$ cat src/rtl/prio_arbiter_n.sv
// Registered N-way priority arbiter: fixed (MSB highest) or round-robin selection,
// presented as index + one-hot under a valid/ready handshake.
module prio_arbiter_n #(
    parameter int unsigned N = 16
) (
    input  logic                 clk,
    input  logic                 reset,
    input  logic [N-1:0]         req,
    input  logic                 mode,
    input  logic                 out_ready,
    output logic                 out_valid,
    output logic [$clog2(N)-1:0] grant_idx,
    output logic [N-1:0]         grant_onehot,
    output logic                 any_req
);

    localparam int unsigned IW = $clog2(N);

    typedef enum logic {
        IDLE = 1'b0,
        HOLD = 1'b1
    } state_e;

    state_e          state_q;
    logic [IW-1:0]   last_q;
    logic [IW-1:0]   idx_q;
    logic [N-1:0]    onehot_q;

    logic [IW-1:0]   base;
    logic [IW-1:0]   cand;
    logic            found;
    logic [IW-1:0]   win_idx_d;
    logic [N-1:0]    win_oh_d;
    logic            load;

    assign any_req = |req;
    assign load    = (state_q == IDLE) || out_ready;

    // Search base-1, base-2, ... base (mod N); fixed mode is round-robin with base 0.
    always_comb begin
        base      = mode ? last_q : '0;
        cand      = '0;
        found     = 1'b0;
        win_idx_d = '0;
        for (int unsigned k = 1; k <= N; k++) begin
            cand = base - IW'(k);
            if (!found && req[cand]) begin
                win_idx_d = cand;
                found     = 1'b1;
            end
        end
    end

    always_comb begin
        win_oh_d            = '0;
        win_oh_d[win_idx_d] = 1'b1;
    end

    always_ff @(posedge clk) begin
        if (reset) begin
            state_q  <= IDLE;
            last_q   <= '0;
            idx_q    <= '0;
            onehot_q <= '0;
        end else if (load) begin
            if (|req) begin
                state_q  <= HOLD;
                idx_q    <= win_idx_d;
                onehot_q <= win_oh_d;
                last_q   <= win_idx_d;
            end else begin
                state_q  <= IDLE;
            end
        end
    end

    assign out_valid    = (state_q == HOLD);
    assign grant_idx    = idx_q;
    assign grant_onehot = onehot_q;

endmodule

$ cat config.mk
export PLATFORM = ihp-sg13g2
export DESIGN_NAME = prio_arbiter_n
export DESIGN_NICKNAME = d
export VERILOG_FILES = /design/src/rtl/prio_arbiter_n.sv
export SDC_FILE = /design/constraint.sdc
export NUM_CORES = 1
export LEC_CHECK = 0
export BUFFER_PORTS_ARGS = -buffer_cell sg13g2_buf_2
export CAP_MARGIN = 20
export CORE_MARGIN = 20
export CORE_UTILIZATION = 45
export CTS_CLUSTER_DIAMETER = 150
export DETAILED_ROUTE_END_ITERATION = 8
export GPL_TIMING_DRIVEN = 0
export PLACE_DENSITY = 0.65
export SYNTH_ARGS = -nofsm -noshare
export SYNTH_HDL_FRONTEND = slang
export SYNTH_SLANG_ARGS = --single-unit
export TNS_END_PERCENT = 100
$ cat constraint.sdc
create_clock -name clk -period 2.81 [get_ports clk]
set_input_delay 0.1405 -clock clk [delete_from_list [all_inputs] [get_ports clk]]
set_output_delay 0.1405 -clock clk [all_outputs]
set_load 0.05 [all_outputs]
==> results.md, run 1 <==
* Inst Count DP at ~560
* Run status: complete, no violations
* Pins over their fanout limit at 0
* Metal2 wire length at a little over 8000 um
* Metal4 Wirelength at ~1500 um
* F_max at roughly 370 MHz
* WL Metal3 at about 8000 um
* Routed len/inst at around 29 um
* Final Critical Period at between 2000 and 3000 ps
* Vias at 4254
* Hold path endpoint: grant_idx[0]
* Hold depth at 2
* Post-synthesis sequential area ratio at approximately 17%
* Reg2Reg Capture Point: grant_onehot[7]
* GPL Wtd Cong at roughly 0.54
* Mapped Avg Cell Area at around 13 um2
* Area Overhead vs Synth at 19.75%
* # setup viols final at 0
* Crit-path max FO at 8
* Final hold violations at 0
* Placed cell areas at a little under 7000 um2
* Worst setup EP type: flop
* Vias per cell at about 7
* Ys flop type: dfrbpq_1
* DP Wirelength at roughly 14000 um
* R2R Setup Slk at 110 ps
* Vias in the first global route at about 4100
* Num rows at 30
* Synthesis-stage register bit count at 21
* DIE AREA at around 25000 um2
* Min-delay src: reset
* Crit Reg-Reg Startpoint: grant_idx[2]
* Finished Layout Cells at roughly 610
* Critical Path RT at 2880 ps
* GR Util All Layers at under 10%
* Die width at approximately 160 um
* Hold crit path type: in2reg
* TNS Setup at 0 ps
* Cell Area, Synth at around 6200 um2
* Power Total at 3335 uW
* Core box area at approximately 13000 um2
* Post-route ant nets at 0
* DRT Pass-1 Iters at 5
* Final wirelength at roughly 18000 um
* Share of post-route cells with drive strength above 1 at around 21%
* Clock tree buffer depth at 2
* Library cells used by synthesis at 38
* Leak at between 0.3 and 0.4 uW
* Initial cell density of the core at 46.76%
* DRC Markers at 0
* Post-Synthesis Cells at 480
* Crit start category: flop
* GR Overflow Total at 0
* Clk sinks at 21
* Root Buffer: buf_4
* Fin crit share at between 90% and 100%
* Design area at approximately 7400 um2
* H-tree levels at 2
* Clock Latency Late Sink at approximately 190 ps
* Final slew viol count at 0
* Num CTS Buffers at 5
* Path type of the worst setup path: reg2reg
* Synth Warn # at 1
* CTS tree: done
* Die H at roughly 160 um
* Worst-path clk slew at 50 ps
* Largest net degree at the start of global routing at 9
* Worst Max-Slew Pin Slew at 389.7 ps
* DRT iter0 DRCs at about 350
* Tap cells at 0
* First-pass GRT wire length at around 26000 um
* Initial antenna violation count at 0
* Top Ports at 42
* Max-cap viol count at 0
* Worst Path Arrival at 2770 ps
* Worst vdd ir at slightly above 9 mV
* Fin nets at approximately 630
* Max-slew headroom at 84.46%
* P per Cell Area at roughly 450 nW/um2
* Worst R2R Path Depth at 17
* Ant. Diodes at 0
* Port Buffers at 36
* Clock Skews at ~6.5 ps
-- logic make-up after synthesis --
logic type | share of synthesized area [%]
AO/OA/AOI/OAI | 19.53
XOR/XNOR | 1.636
buffers and inverters | 9.934
flip-flops | 16.57
multiplexers | 17.59
other | 0.1169
AND/OR/NAND/NOR | 34.62
-- stage by stage --
step                      utilization (%)  hold slack (ps)  setup slack, ps
final                               56.00            164.8            111.0
after floorplan                         -            306.6            407.3
after global placement              50.31            270.4            39.18
after global routing                56.00            152.7           -33.67
after CTS                           53.55            154.4            10.59
after detailed placement            51.57            275.3           -696.8
-- how the worst max path moves through the flow --
| stage | startpoint | to | cells after the start |
|---|---|---|---|
| detailed placement | mode | grant_onehot[11] | 21 |
| floorplan | grant_idx[0] | grant_onehot[10] | 15 |
| finish | grant_idx[2] | grant_onehot[7] | 17 |
| CTS | mode | grant_onehot[11] | 21 |
| global placement | grant_idx[0] | grant_onehot[7] | 14 |
| global route | grant_idx[2] | grant_onehot[7] | 17 |
-- synthesized netlist by cell type, types with 2 or more instances --
cell type | count | area [um2]
buf_2 | 5 | 45.36
buf_16 | 2 | 90.72
a21oi_1 | 23 | 208.7
nand3b_1 | 11 | 139.7
nor4_1 | 12 | 130.6
inv_1 | 13 | 70.76
xnor2_1 | 5 | 72.58
nand4_1 | 6 | 65.32
buf_8 | 6 | 141.5
or3_1 | 3 | 38.10
mux2_1 | 40 | 725.8
nand3_1 | 15 | 136.1
a221oi_1 | 13 | 188.7
mux2_2 | 5 | 99.79
xor2_1 | 2 | 29.03
nand2_2 | 4 | 43.55
nand2b_2 | 2 | 29.03
a21o_1 | 14 | 177.8
or2_1 | 12 | 108.9
o21ai_1 | 40 | 362.9
nor2_1 | 37 | 268.5
buf_4 | 11 | 159.7
buf_1 | 15 | 108.9
and3_1 | 14 | 177.8
nor2b_1 | 8 | 72.58
and2_1 | 22 | 199.6
dfrbpq_1 | 21 | 1029
mux4_1 | 7 | 266.7
a22oi_1 | 24 | 260.4
nand2b_1 | 10 | 90.72
nand2_1 | 48 | 348.4
and4_1 | 5 | 72.58
nor3_1 | 20 | 181.4
-- final cells by class --
type / count / area (um2)
timing repair buffer: 100 / 903.6
sequential: 21 / 1031
inverter: 13 / 72.58
clock buffer: 5 / 72.58
fill: 799 / 5844
buffer: 39 / 547.9
clock inverter: 3 / 16.33
multi-input combinational: 406 / 4641
tie: 21 / 152.4
-- sequential cells by signal, indices dropped and copies added (netlist names) --
name,count
grant_idx,4
grant_onehot,16
out_valid,1
-- worst max-delay path, stage by stage, from the launching register on --
cell and delay [ps]:
dfrbpq_1 220, buf_8 90, buf_2 150, and2_1 160, mux2_1 140, buf_2 100, buf_4 130, mux2_1 180
a22oi_1 180, and4_1 240, and3_2 190, a221oi_1 90, o21ai_1 170, nor4_2 100, buf_1 90, nand3b_1 130
buf_2 130, o21ai_1 90
-- cells in the final DEF (no fill, tap or decap), types with 7 or more instances in the layout --
master / instances
buf_2: 59
buf_1: 51
nand2_1: 47
o21ai_1: 40
mux2_1: 39
nor2_1: 36
buf_4: 25
a22oi_1: 24
and2_1: 22
tiehi: 21
dfrbpq_1: 20
a21oi_1: 19
nor3_1: 17
nand3_1: 15
inv_1: 15
and3_1: 13
a21o_1: 13
a221oi_1: 13
or2_1: 12
nand3b_1: 11
nor4_1: 10
nand2b_1: 10
buf_8: 7
mux4_1: 7
-- power by group --
part	internal (uW)	switching, uW
Clock	68.8	71.7
Combinational	1170	1470
Sequential	520	29.9
Total	1760	1580
-- layer usage --
| layer | vias to the layer above | global-route usage (%) | part of all wire (%) |
|---|---|---|---|
| Metal1 | 2007 | - | - |
| Metal2 | 1998 | 22.76 | 46 |
| Metal5 | - | 0 | 0.47 |
| Metal4 | 8 | 0.6748 | 8.6 |
| Metal3 | 241 | 15.22 | 45 |
-- what timing repair did --
item / 4_1_cts / 5_1_grt
setup endpoints to repair: 20 / 20
pin swaps: 8 / 22
gates resized for setup: 15 / 30
setup buffers: 13 / 28
hold buffers: 0 / 0
cloned: 0 / 0
(Power assumes the default switching activity.)
==> run 2, diff against run 1 <==
Settings changed: BUFFER_PORTS_ARGS -buffer_cell sg13g2_buf_2 to -buffer_cell sg13g2_buf_4.
==> run 2 against run 1 <==
Wire length up 2.0%. First-iteration DRC count up 5.5%. Combinational power up 2%. Global-route usage up 0.31 points. Count of clock-buffer cells in the layout unchanged. Cell area up 3.0%. Register-to-register slack better by 20 ps. Total power up 2.0%. Final cell count up 0.33%.
==> results.md, run 2 (synthesis gave the netlist of run 1 again) <==
* P per Cell Area at 443.7 nW/um2
* CTS Hold Bufs at 0
* Most frequent cells in the layout: buf_4 (59), buf_1 (53), nand2_1 (47)
* Top Ports at 42
* Placed cell areas at slightly above 7000 um2
* Critical Path RT at approximately 2900 ps
* CP Cell Sequence: buf_16, nand2_1, buf_8, buf_4, mux2_2, mux4_1, a221oi_1, buf_4, buf_4, and4_1, and4_1, buf_8, nand3b_1, and2_1, a22oi_1, buf_2, buf_1, nand2b_1, a21oi_1
* Num rows at 30
* Die width at 157.5 um
* Routed len/inst at 29.97 um
* Fin nets at between 600 and 700
* Run status: complete, no violations
* First-pass GRT wire length at 27400 um
* Crit-path max cell delay at between 200 and 250 ps
* Area Overhead vs Synth at 23.40%
* Leak at between 0.3 and 0.4 uW
* Clock Latency Late Sink at between 150 and 200 ps
* Clk sinks at 21
* GR Util All Layers at about a tenth
* Design area at 7664 um2
* F_max at about 370 MHz
* Commonest non-fill, non-tap cell in the layout: buf_4
* GR Overflow Total at 0
* Port Buffers at 36
* Vias at about 4300
* Crit Reg-Reg Startpoint: grant_idx[0]
* Fill cells at ~800
* Final slew viol count at 0
* Crit start category: flop
* Hold crit path type: in2reg
* Fin crit share at between 90% and 100%
* Max reg flops at 16
* DRT iter0 DRCs at between 300 and 400
* DIE AREA at ~25000 um2
* Final hold violations at 0
* TNS Setup at 0 ps
* DRC Markers at 0
* GPL Wtd Cong at between 0.5 and 0.6
* DP Wirelength at about 14000 um
* Worst Max-Slew Pin Slew at around 380 ps
* Worst Path Arrival at around 2700 ps
* Max-cap viol count at 0
* DRT Pass-1 Iters at 4
* WL Metal3 at roughly 8100 um
* Num CTS Buffers at 5
* # setup viols final at 0
* Crit path buf inv count at 8
* Clock tree buffer depth at 2
* DR top layer: Metal5
* Worst setup EP type: flop
* Min-delay src: reset
* Share of post-route cells with drive strength above 1 at between 20% and 30%
* Metal2 wire length at roughly 8500 um
* Initial cell density of the core at 46.76%
* Worst-path clk slew at 40 ps
* Final Critical Period at about 2700 ps
* Worst vdd ir at 15.26 mV
* Max-slew headroom at 84.81%
* Vias in the first global route at between 4000 and 5000
* Vias per cell at 6.979
* Die H at about 160 um
* Tap cells at 0
* Multi-input gate area at ~4600 um2
* Metal4 Wirelength at 1543 um
* H-tree levels at 2
* Initial antenna violation count at 0
* Crit path top cell by count: buf_4
* Core box area at approximately 13000 um2
* Ant. Diodes at 0
* Path type of the worst setup path: reg2reg
* Final wirelength at 18280 um
* Critical Path Source: grant_idx[0]
* Top cell family by delay on the critical path: buffers and inverters
* Final Util at between 50% and 60%
* R2R Setup Slk at ~130 ps
* Crit-path max FO at 8
* Clock Skews at around 1.8 ps
* Post-route ant nets at 0
* Slowest stage cell, crit path: mux4_1
* Pins over their fanout limit at 0
* Largest net degree at the start of global routing at 9
* FF+latch area at slightly above 1000 um2
* Root Buffer: buf_4
* CTS tree: done
run 2: changes by cell type in the layout (fill, tap and decap cells not counted), moves of 2 or more:
cell,change
buf_1,+2
dfrbpq_1,-2
a21oi_1,+3
a21oi_2,-3
dfrbpq_2,+2
buf_4,+34
buf_8,+3
buf_2,-37
run 2: path summary, 6_finish.rpt:
check | cells after the start | end
max | 19 | grant_idx[0]
min | 2 | out_valid
max reg2reg | 19 | grant_idx[0]
min reg2reg | 2 | grant_onehot[13]
run 2: through the flow:
step | total power, uW | cells | hold slack, ps | setup WS [ps]
2_1_floorplan | 2288 | 500 | 306.6 | 407.3
3_3_place_gp | 2852 | 536 | 273.9 | 51.56
3_5_place_dp | 2904 | 559 | 280.8 | -716.0
4_1_cts | 3193 | 596 | 163.5 | 3.894
5_1_grt | 3596 | 610 | 173.4 | -8.356
6_report | 3400 | 610 | 169.5 | 129.5
run 2: power by group:
part / switching (uW) / total [uW] / internal, uW
combinational: 1490 / 2700 / 1200
sequential: 41.5 / 564 / 523
clock: 69.7 / 139 / 68.8
run 2: repair_timing:
| action | CTS | global route |
|---|---|---|
| setup buffers | 29 | 16 |
| resized for setup | 13 | 37 |
| pin swaps | 13 | 21 |
| gates cloned | 0 | 0 |
| setup endpoints to repair | 20 | 20 |
run 2: final cells by class:
cell class | instances | share of cell area, %
buffer | 38 | 7.221
inverter | 13 | 0.9470
tie | 21 | 1.989
multi-input combinational | 406 | 60.30
sequential | 21 | 13.49
clock inverter | 3 | 0.2131
timing repair buffer | 103 | 14.89
clock buffer | 5 | 0.9470
run 2: per-layer routing:
metal / vias up / track usage (%)
Metal1: 2008 / -
Metal2: 1978 / 23.58
Metal3: 265 / 15.82
Metal4: 6 / 0.4873
Metal5: - / 0
